$ cat src/rtl/board_io_ctrl.sv
// rtl/board_io_ctrl.sv - DE1 board I/O front end: key/switch sync+debounce, seven-segment drive
module board_io_ctrl #(
  parameter int N_KEYS          = 4,
  parameter int N_SW            = 10,
  parameter int N_DIGITS        = 4,
  parameter int SYNC_STAGES     = 2,
  parameter int DEBOUNCE_CYCLES = 50000,
  parameter int BLINK_DIV       = 12500000
) (
  input  logic                  CLOCK_50,
  input  logic                  RST_N,
  input  logic [N_KEYS-1:0]     KEY,
  input  logic [N_SW-1:0]       SW,
  output logic [N_KEYS-1:0]     key_level,
  output logic [N_KEYS-1:0]     key_press,
  output logic [N_KEYS-1:0]     key_release,
  output logic [N_SW-1:0]       sw_level,
  output logic [N_SW-1:0]       sw_change,
  input  logic [4*N_DIGITS-1:0] hex_value,
  input  logic [N_DIGITS-1:0]   hex_blank,
  input  logic [N_DIGITS-1:0]   hex_blink,
  output logic [7*N_DIGITS-1:0] HEX
);

  // keys and switches share one channel vector: keys in the low bits, switches above
  localparam int N_CH = N_KEYS + N_SW;
  localparam int CW   = $clog2(DEBOUNCE_CYCLES) + 1;
  localparam int BW   = (BLINK_DIV > 1) ? $clog2(BLINK_DIV) : 1;

  localparam logic [CW-1:0] CNT_LAST   = CW'(DEBOUNCE_CYCLES - 1);
  localparam logic [BW-1:0] BLINK_LAST = BW'(BLINK_DIV - 1);

  // raw idle value per channel; keys idle high (released), which is also the inversion mask
  localparam logic [N_CH-1:0] RAW_IDLE = {{N_SW{1'b0}}, {N_KEYS{1'b1}}};

  logic [N_CH-1:0] sync_q [SYNC_STAGES];
  logic [N_CH-1:0] ch_level;
  logic [N_CH-1:0] stable_q;
  logic [N_CH-1:0] rise_q;
  logic [N_CH-1:0] fall_q;
  logic [CW-1:0]   cnt_q [N_CH];
  logic [BW-1:0]   blink_cnt;
  logic            blink_phase;

  function automatic logic [6:0] seg_decode(input logic [3:0] v);
    logic [6:0] s;
    case (v)
      4'h0: s = 7'h40;
      4'h1: s = 7'h79;
      4'h2: s = 7'h24;
      4'h3: s = 7'h30;
      4'h4: s = 7'h19;
      4'h5: s = 7'h12;
      4'h6: s = 7'h02;
      4'h7: s = 7'h78;
      4'h8: s = 7'h00;
      4'h9: s = 7'h10;
      4'hA: s = 7'h08;
      4'hB: s = 7'h03;
      4'hC: s = 7'h46;
      4'hD: s = 7'h21;
      4'hE: s = 7'h06;
      default: s = 7'h0E;
    endcase
    return s;
  endfunction

  // synchroniser chains; raw idle reset so a released key never looks like a press after reset
  always_ff @(posedge CLOCK_50 or negedge RST_N) begin
    if (!RST_N) begin
      for (int s = 0; s < SYNC_STAGES; s++) sync_q[s] <= RAW_IDLE;
    end else begin
      sync_q[0] <= {SW, KEY};
      for (int s = 1; s < SYNC_STAGES; s++) sync_q[s] <= sync_q[s-1];
    end
  end

  // keys become 1 = pressed after the chain
  assign ch_level = sync_q[SYNC_STAGES-1] ^ RAW_IDLE;

  // per-channel debounce: accept a new level after DEBOUNCE_CYCLES consecutive differing samples
  always_ff @(posedge CLOCK_50 or negedge RST_N) begin
    if (!RST_N) begin
      stable_q <= '0;
      rise_q   <= '0;
      fall_q   <= '0;
      for (int c = 0; c < N_CH; c++) cnt_q[c] <= '0;
    end else begin
      for (int c = 0; c < N_CH; c++) begin
        rise_q[c] <= 1'b0;
        fall_q[c] <= 1'b0;
        if (ch_level[c] == stable_q[c]) begin
          cnt_q[c] <= '0;
        end else if (cnt_q[c] == CNT_LAST) begin
          stable_q[c] <= ch_level[c];
          cnt_q[c]    <= '0;
          rise_q[c]   <= ch_level[c];
          fall_q[c]   <= ~ch_level[c];
        end else begin
          cnt_q[c] <= cnt_q[c] + CW'(1);
        end
      end
    end
  end

  // free-running blink timer; phase flips on every wrap
  always_ff @(posedge CLOCK_50 or negedge RST_N) begin
    if (!RST_N) begin
      blink_cnt   <= '0;
      blink_phase <= 1'b0;
    end else if (blink_cnt == BLINK_LAST) begin
      blink_cnt   <= '0;
      blink_phase <= ~blink_phase;
    end else begin
      blink_cnt <= blink_cnt + BW'(1);
    end
  end

  // registered segment drive; blank wins over blink, dark digits are all ones
  always_ff @(posedge CLOCK_50 or negedge RST_N) begin
    if (!RST_N) begin
      HEX <= '1;
    end else begin
      for (int d = 0; d < N_DIGITS; d++) begin
        if (hex_blank[d] || (hex_blink[d] && blink_phase))
          HEX[7*d +: 7] <= 7'h7F;
        else
          HEX[7*d +: 7] <= seg_decode(hex_value[4*d +: 4]);
      end
    end
  end

  assign key_level   = stable_q[N_KEYS-1:0];
  assign key_press   = rise_q[N_KEYS-1:0];
  assign key_release = fall_q[N_KEYS-1:0];
  assign sw_level    = stable_q[N_CH-1:N_KEYS];
  assign sw_change   = rise_q[N_CH-1:N_KEYS] | fall_q[N_CH-1:N_KEYS];

endmodule
$ cat config.mk
export PLATFORM = asap7
export DESIGN_NAME = board_io_ctrl
export DESIGN_NICKNAME = d
export VERILOG_FILES = /design/src/rtl/board_io_ctrl.sv
export SDC_FILE = /design/constraint.sdc
export NUM_CORES = 1
export LEC_CHECK = 0
export BUFFER_PORTS_ARGS = -buffer_cell BUFx2_ASAP7_75t_R
export CAP_MARGIN = 0
export CORE_ASPECT_RATIO = 0.75
export CORE_MARGIN = 1.5
export CORE_UTILIZATION = 55
export CORNER = BC
export CTS_CLUSTER_SIZE = 14
export DETAILED_ROUTE_END_ITERATION = 6
export GPL_ROUTABILITY_DRIVEN = 1
export GPL_TIMING_DRIVEN = 1
export PLACE_DENSITY = 0.78
export SLEW_MARGIN = 20
export SYNTH_ARGS = -nofsm -noshare
export SYNTH_HDL_FRONTEND = slang
export SYNTH_SLANG_ARGS = --single-unit
$ cat constraint.sdc
# times in ps, capacitances in fF
create_clock -name CLOCK_50 -period 310 [get_ports CLOCK_50]
set_input_delay 46.5 -clock CLOCK_50 [delete_from_list [all_inputs] [get_ports CLOCK_50]]
set_output_delay 46.5 -clock CLOCK_50 [all_outputs]
set_load 0.5 [all_outputs]
==> flow_summary.toml, run 1 <==
[outcome]
run_status = "finished, final reports clean"

[sta]
fin_ws_ps = 70.4
period_share_pct = 77.3
tns_ps = 0
rsz0062_at_grt = "no"
period_minus_slack_ps = 240
slew_headroom_pct = 49.9
timing.final.max_slew_violations = 0
finalHoldViolCount = 0
setup_viol = 0
finClkSkew_ps = 7.61
fmax_mhz = 4170
tightest_slew_ps = 160

[setup_path]
critPathKind = "reg -> reg"
cp.required_ps = 367
cp-start-kind = "flop"
worst_ep_arrival_time_ps = 297
max_stage_delay_ps = 57
cp_common_cell = "OR3x1"
crit_chain = "OR5x1 -> OR3x1 -> OR3x1 -> XNOR2x2"
path_max_fanout = 11
cp-end-kind = "flop"
crit_start = "blink_cnt[0]"
reg2reg_from = "blink_cnt[0]"
cpMaxStageDelayCell = "OR5x1"

[logic_synthesis]
synth_area_um2 = 265
synthDistinctLibCells = 34
synth_top_cell_area_share_pct = 51.7
synthCells = 1697
synth-async-reset-ratio_pct = 100
yosysMostFrequentCell = "DFFASRHQNx1"
yosys_warnings = 1
synthTopCellsByCount = "361 x DFFASRHQNx1, 186 x AND3x1, 161 x INVx1"
seq_area_frac_synth_pct = 51.7
ys_ff_latch = 361
ys.flop_type = "DFFASRHQNx1"
yosys-top-cells-area = "DFFASRHQNx1 52%, AND3x1 6.2%, NAND2x1 4.2%, OAI21x1 3.7%, OR4x1 3.7%"
synth.avg_cell_area_um2 = 0.156
synth_largest_area_cell = "DFFASRHQNx1"

[route]
m4WireLength_um = 381
ant_nets = 0
routed_wl_um = 4280
wl_m2_um = 1650
via_per_inst = 7.34
route.m3.wl_um = 2140
dr.first_iter.drc_count = 437
num_vias = 17100
first_pass_iters = 4
remaining_drc_errors = 0
wl_per_cell_um = 1.83

[placement]
gp_congestion = 0.551
detailedPlace.worstSlack_ps = 78.2
dpl.cell_count = 2254
portBuffers = 99
dp_hpwl_um = 3020
placed_area_um2 = 287

[worst_hold_path]
hp-class = "in -> reg"
hp-start = "hex_value[4]"

[cts]
clockBufferDepth = 3
cts_sinks = 361
postCtsHoldBufs = 51
clock_latency_ps = 74
cts_resized = 0
htree_levels = 1
post-cts-setup-buffer-count = 0
cts_tree = "built"
path_clk_slew_ps = 10
cts-buffers-inserted = 29
root_buffer = "BUFx8"

[global_routing]
grt_pass1_wl_um = 7210
grtUsagem3_pct = 16.6
grt_max_degree = 79
use_m2_pct = 20.5
grt.total_usage_pct = 8.23
grt_util_m4_pct = 1.95
top_usage_layer = "M2"
grt_pass1_vias = 15600
overflow = 0

[floorplan]
io_pins = 100
fp.dieH_um = 22.0
core_um2 = 471
die_w_um = 28.3
row_count = 69
die_area_um2 = 623
initial_core_util_pct = 56.2

[finish]
diodes = 0
final_cell_area_um2 = 300
final_layout_size_suffix_gt1_share_pct = 21.9
layoutNonFillerInstCount = 2337
nFillCells = 2383
area_growth_pct = 13.5
nets = 2205

[pwr]
power.leakage_nw = 133
power_w = 0.00284
ir_worst_vdd_mv = 6.52
p_per_area_mw_per_mm2 = 9470

[job]
maxCapViolations = 0
==> cells by family after synthesis <==
family | synth area share (%)
fa+ha+maj | 0.198
other cells | 0.0165
xor+xnor | 4.18
buf+inv | 4.99
compound gates | 10.8
flops | 51.7
simple gates | 28.1
==> placed cells by master, fill, tap and decap left out, types with 6 or more instances in the layout <==
cell type    instances
NOR3x1              28
AOI21x1             16
OA211x2             29
TIEHIx1            361
NOR2x1              26
DFFASRHQNx1        361
AO21x1              50
BUFx2              151
OR2x2               50
AND5x1               9
OAI21x1             85
AND3x1             186
INVx1              161
AND2x2              79
OR5x1               40
OA31x2               9
AO221x1             12
BUFx16f             26
AO31x2               8
AND4x1              16
OR4x1               95
XOR2x2              46
NAND3x1              9
OA21x2              25
OR3x1              107
OR4x2                6
XNOR2x2             23
NAND2x1            126
==> worst max-delay path: cells and delay by family, from the launching register on <==
family	cells	cell delay (ps)
xor gates and xnor gates	1	22
and+or+nand+nor	3	144
DFF	1	54
==> path summary, 6_finish.rpt <==
kind / endpoint / slack [ps] / cells after the start
max: blink_cnt[22] / 70 / 4
min: HEX[11] / 4 / 2
min reg2reg: ch_level[4] / 26 / 1
max in group asynchronous: sync_q[15] / 194 / 5
min in group asynchronous: HEX[13] / 13 / 4
max reg2reg: blink_cnt[22] / 70 / 4
==> flip-flops by register name, summed over array words and instances (netlist names) <==
| signal | count |
|---|---|
| stable_q | 14 |
| ch_level | 10 |
| blink_cnt | 24 |
| fall_q | 14 |
| sync_q | 18 |
| HEX | 28 |
| blink_phase | 1 |
| cnt_q | 238 |
| rise_q | 14 |
==> metrics by stage <==
step | hold WS, ps | utilization (%)
final | 4.22 | 63.8
after detailed placement | 31.1 | 61.0
after global routing | 0.771 | 63.8
after CTS | 0.619 | 63.8
after floorplan | 20.7 | -
after global placement | 30.9 | 61.0
==> area by class of cell <==
cell class | instances | area [µm²] | area share (%)
Sequential cell | 361 | 137 | 45.6
Tap cell | 173 | 5.04 | 1.68
Clock buffer | 30 | 9.10 | 3.03
Multi-Input combinational cell | 1092 | 114 | 38.1
Tie cell | 361 | 15.8 | 5.26
Timing Repair Buffer | 159 | 12.0 | 4.01
Inverter | 161 | 7.04 | 2.34
==> report_power, final <==
group	total [W]	leakage, nW	switching [W]	internal [W]
clock network	0.00145	9.17	0.000611	0.000836
registers	0.00113	37.5	0.0000346	0.00110
logic	0.000264	86.1	0.000156	0.000108
total	0.00284	133	0.000801	0.00204
==> metal layers <==
metal / vias to the layer above / part of all wire [%]
M7: - / 0
M1: 6452 / -
M6: 0 / 0
M2: 9698 / 39
M3: 896 / 50
M5: 0 / 2.4
M4: 102 / 8.9
Power figures use the tool's default switching activity.
==> run 2: changes to the inputs <==
==> constraint.sdc (replaced) <==
# times in ps, capacitances in fF
create_clock -name CLOCK_50 -period 240 [get_ports CLOCK_50]
set_input_delay 36 -clock CLOCK_50 [delete_from_list [all_inputs] [get_ports CLOCK_50]]
set_output_delay 36 -clock CLOCK_50 [all_outputs]
set_load 0.5 [all_outputs]
==> run 2 against run 1 <==
Cell count increased by 3.2%; global-route usage increased by 0.29 points; sequential share of layout area decreased by 0.90 points; worst setup slack got worse by 46 ps; clock power increased by 29%; register-to-register slack got worse by 46 ps; utilization increased by 1.3 points; highest routed layer unchanged.
==> flow_summary.toml, run 2 (synthesis results as in run 1) <==
[outcome]
run_status = "finished, final reports clean"

[route]
remaining_drc_errors = 0
dr.first_iter.drc_count = 539
wl_per_cell_um = 1.84
routed_wl_um = 4440
num_vias = 17600
via_per_inst = 7.31
first_pass_iters = 4
ant_nets = 0

[pwr]
power.leakage_nw = 139
ir_worst_vdd_mv = 7.46
p_per_area_mw_per_mm2 = 12100

[worst_hold_path]
hp-class = "in -> reg"
worstHoldPathCells = 5
hp-start = "KEY[3]"
hold_end = "sync_q[17]"

[finish]
multiInputGateArea_um2 = 114
final_cell_mix = "361 x DFFASRHQNx1, 361 x TIEHIx1, 199 x BUFx2, 186 x AND3x1, 161 x INVx1"
area_growth_pct = 15.8
diodes = 0
seqCellArea_um2 = 137
nFillCells = 2327
utilization_pct = 65.1
final_cell_area_um2 = 306
reg_top3 = "cnt_q x238, HEX x28, blink_cnt x24"
final_layout_size_suffix_gt1_share_pct = 24.5
nets = 2279
largest_reg_flops = 238
top_register = "cnt_q"

[setup_path]
ff2ff_path_depth = 4
path_max_fanout = 13
worst_ep_arrival_time_ps = 281
cp-start-kind = "flop"
r2r-end = "blink_cnt[21]"
cp-end-kind = "flop"
cpMaxStageDelayCell = "OR4x1"
crit_chain = "OR4x1 -> OR4x1 -> OR4x1 -> OA211x2"
cp_top_family = "simple AND/OR/NAND/NOR gates"
reg2reg_from = "blink_cnt[18]"
rrSetupSlack_ps = 24
path_buf_inv = 0
critPathKind = "reg -> reg"
cp.required_ps = 305
cp_common_cell = "OR4x1"
max_stage_delay_ps = 52

[placement]
gp_congestion = 0.557
portBuffers = 99
placed_area_um2 = 290
detailedPlace.worstSlack_ps = 29.9
dp_hpwl_um = 3120

[floorplan]
fp.dieH_um = 22.0
die_w_um = 28.3
io_pins = 100
initial_core_util_pct = 56.2
core_um2 = 471
row_count = 69
die_area_um2 = 623

[cts]
cts_tree = "built"
post-cts-setup-buffer-count = 0
cts-buffers-inserted = 29
clock_latency_ps = 75
root_buffer = "BUFx8"
cts_resized = 0
clockBufferDepth = 3
path_clk_slew_ps = 11
cts_sinks = 361
postCtsHoldBufs = 101
htree_levels = 1

[global_routing]
top_usage_layer = "M2"
grt_pass1_vias = 16200
grtUsagem3_pct = 17.3
use_m2_pct = 21.0
grt.total_usage_pct = 8.51
grt_util_m4_pct = 1.96
overflow = 0
grt_pass1_wl_um = 7450
grt_max_degree = 61

[sta]
finalHoldViolCount = 0
tightest_slew_ps = 167
slew_headroom_pct = 48.0
tns_ps = 0
period_minus_slack_ps = 216
period_share_pct = 89.9
rsz0062_at_grt = "no"
finClkSkew_ps = 8.55
fin_ws_ps = 24.2
timing.final.max_slew_violations = 0
setup_viol = 0
fmax_mhz = 4630

[job]
maxCapViolations = 0
-- run 2: power breakdown --
| part | internal (W) | leakage (nW) | switching [W] |
|---|---|---|---|
| Clock | 0.00108 | 9.17 | 0.000792 |
| Sequential | 0.00142 | 37.5 | 0.0000436 |
| Combinational | 0.000159 | 92.1 | 0.000208 |
| Total | 0.00266 | 139 | 0.00104 |
-- run 2: area by class of cell --
type                       instances  share of cell area (%)
sequential                       361                    44.7
timing repair buffer             233                    5.91
clock buffer                      30                    2.97
tap                              173                    1.65
multi-input combinational       1092                    37.4
inverter                         161                    2.30
tie                              361                    5.15
-- run 2: metrics by stage --
step	std cells	power, W	hold WS [ps]
final	2411	0.00370	7.37
after floorplan	2057	0.00172	10.2
after detailed placement	2280	0.00182	31.2
after CTS	2411	0.00372	2.57
after global routing	2411	0.00382	4.03
after global placement	2280	0.00181	31.0
-- run 2: how the worst max path moves through the flow --
stage	start	end	slack, ps	cells past startpoint
final	blink_cnt[18]	blink_cnt[21]	24	4
after detailed placement	blink_cnt[19]	blink_cnt[21]	30	4
after global routing	blink_cnt[18]	blink_cnt[21]	21	4
after CTS	blink_cnt[2]	blink_cnt[21]	26	3
after global placement	blink_cnt[18]	blink_cnt[21]	32	4
after floorplan	blink_cnt[0]	blink_cnt[11]	34	6
-- run 2: worst reg2reg max path, stage delays in order, from the launching register on --
cell and delay (ps):
DFFASRHQNx1 49, OR4x1 37, OR4x1 27, OR4x1 52, OA211x2 44
-- run 2: per-layer routing --
metal  part of all wire, %  routed length, µm
M3                      50               2210
M5                     2.6                117
M4                     9.9                441
M7                       0                  0
M6                       0                  0
M2                      38               1660
==> run 3: changes to the inputs <==
--- a/config.mk
+++ b/config.mk
@@ -16,6 +16,7 @@
 export GPL_ROUTABILITY_DRIVEN = 1
 export GPL_TIMING_DRIVEN = 1
 export PLACE_DENSITY = 0.78
+export SKIP_CTS_REPAIR_TIMING = 1
 export SLEW_MARGIN = 20
 export SYNTH_ARGS = -nofsm -noshare
 export SYNTH_HDL_FRONTEND = slang
==> constraint.sdc (replaced) <==
# times in ps, capacitances in fF
create_clock -name CLOCK_50 -period 220 [get_ports CLOCK_50]
set_input_delay 33 -clock CLOCK_50 [delete_from_list [all_inputs] [get_ports CLOCK_50]]
set_output_delay 33 -clock CLOCK_50 [all_outputs]
set_load 0.5 [all_outputs]
==> run 3 against run 2 <==
Clock-buffer cell count unchanged; global-route usage is essentially flat; hold slack worse by 3.3 ps; flip-flop and latch count unchanged; register-to-register slack lost 8 ps; critical path depth stayed put; wire length up 3.3%; worst setup slack got worse by 8.2 ps; sequential share of layout area shrank 0.58 points; combinational power up 17%.
==> flow_summary.toml, run 3 (synthesis results as in run 1) <==
[sta]
tightest_slew_ps = 120
slew_headroom_pct = 62.6
rsz0062_at_grt = "no"
period_minus_slack_ps = 204
finClkSkew_ps = 7.11
finalHoldViolCount = 0
setup_viol = 0
fmax_mhz = 4900
timing.final.max_slew_violations = 0
period_share_pct = 92.7
tns_ps = 0

[worst_hold_path]
hp-class = "in -> reg"

[route]
wl_per_cell_um = 1.86
dr.first_iter.drc_count = 448
first_pass_iters = 3
num_vias = 18100
remaining_drc_errors = 0
ant_nets = 0
via_per_inst = 7.34
routed_wl_um = 4580

[cts]
path_clk_slew_ps = 11
root_buffer = "BUFx8"
htree_levels = 1
cts_tree = "built"
cts_sinks = 361
clock_latency_ps = 75
cts-buffers-inserted = 29
clockBufferDepth = 3

[floorplan]
die_w_um = 28.3
initial_core_util_pct = 56.2
row_count = 69
fp.dieH_um = 22.0
io_pins = 100
die_area_um2 = 623
core_um2 = 471

[pwr]
ir_worst_vdd_mv = 8.86
combPwrFrac_pct = 10.6
intPower_w = 0.00291
p_sw_share_pct = 28.2
pwr-share-clk_pct = 50.4
pwr-share-seq_pct = 39.1
power_w = 0.00406
p_per_area_mw_per_mm2 = 13100
power.switching_w = 0.00115
power.leakage_nw = 144

[setup_path]
path_max_fanout = 7
critPathKind = "reg -> reg"
worst_ep_arrival_time_ps = 262
cp-end-kind = "flop"
cp.required_ps = 278
cp-start-kind = "flop"

[finish]
utilization_pct = 65.9
nFillCells = 2304
area_growth_pct = 17.3
final_layout_size_suffix_gt1_share_pct = 26.1
layoutNonFillerInstCount = 2460
top_register = "cnt_q"
final_cell_mix = "361 x DFFASRHQNx1, 361 x TIEHIx1, 204 x BUFx2, 186 x AND3x1, 161 x INVx1"
diodes = 0
reg_top3 = "cnt_q x238, HEX x28, blink_cnt x24"
largest_reg_flops = 238
nets = 2328

[placement]
dpl.cell_count = 2324
dp_hpwl_um = 3230
gp_congestion = 0.563
portBuffers = 99

[global_routing]
grt.total_usage_pct = 8.50
overflow = 0
grt_max_degree = 53
grt_pass1_wl_um = 7420
grt_pass1_vias = 15700

[job]
maxCapViolations = 0

[outcome]
run_status = "finished, final reports clean"
-- run 3: changes by cell type in the layout (fill, tap and decap cells not counted), sizes merged --
cell,before,now
BUF,263,312
-- run 3: worst paths after layout --
check	slack [ps]	depth (start not counted)	to	start
max	16	4	cnt_q[95]	cnt_q[86]
min	4	5	sync_q[16]	KEY[2]
max reg2reg	16	4	cnt_q[95]	cnt_q[86]
min reg2reg	28	1	ch_level[5]	sync_q[19]
max in group asynchronous	141	4	sync_q[0]	RST_N
min in group asynchronous	5	4	cnt_q[182]	RST_N
-- run 3: stage by stage --
step                      cell area, µm²  hold slack (ps)  setup WS [ps]
final                                310             4.12           16.0
after floorplan                      280             7.21           14.1
after CTS                            303            -48.9           16.3
after detailed placement             294             31.1           20.7
after global routing                 310             1.35           11.2
after global placement               294             30.9           23.8
-- run 3: power groups by stage --
stage / Sequential [W] / Combinational (W) / Clock, W
detailed placement: 0.00162 / 0.000381 / 0
finish: 0.00158 / 0.000428 / 0.00204
CTS: 0.00159 / 0.000383 / 0.00207
global placement: 0.00161 / 0.000377 / 0
global route: 0.00159 / 0.000455 / 0.00215
floorplan: 0.00162 / 0.000252 / 0
-- run 3: final cells by class --
| cell class | count | area [µm²] | area share, % |
|---|---|---|---|
| timing repair buffer | 282 | 22.1 | 7.13 |
| inverter | 161 | 7.04 | 2.27 |
| tie | 361 | 15.8 | 5.09 |
| multi-input combinational | 1092 | 114 | 36.9 |
| clock buffer | 30 | 9.10 | 2.93 |
| sequential | 361 | 137 | 44.1 |
| tap | 173 | 5.04 | 1.63 |
-- run 3: metal layers --
layer | vias to the layer above | wire length [µm] | GRT usage (%)
M7 | - | 0 | 0
M6 | 0 | 0 | 0
M5 | 0 | 113 | 1.30
M4 | 118 | 439 | 1.90
M3 | 1086 | 2290 | 17.1
M2 | 10200 | 1740 | 21.5
M1 | 6698 | - | -
-- run 3: critical path: stages (launching register included) --
cell and delay, ps:
DFFASRHQNx1 55, OR5x1 51, OR5x1 44, XNOR2x2 24
AND2x2 14
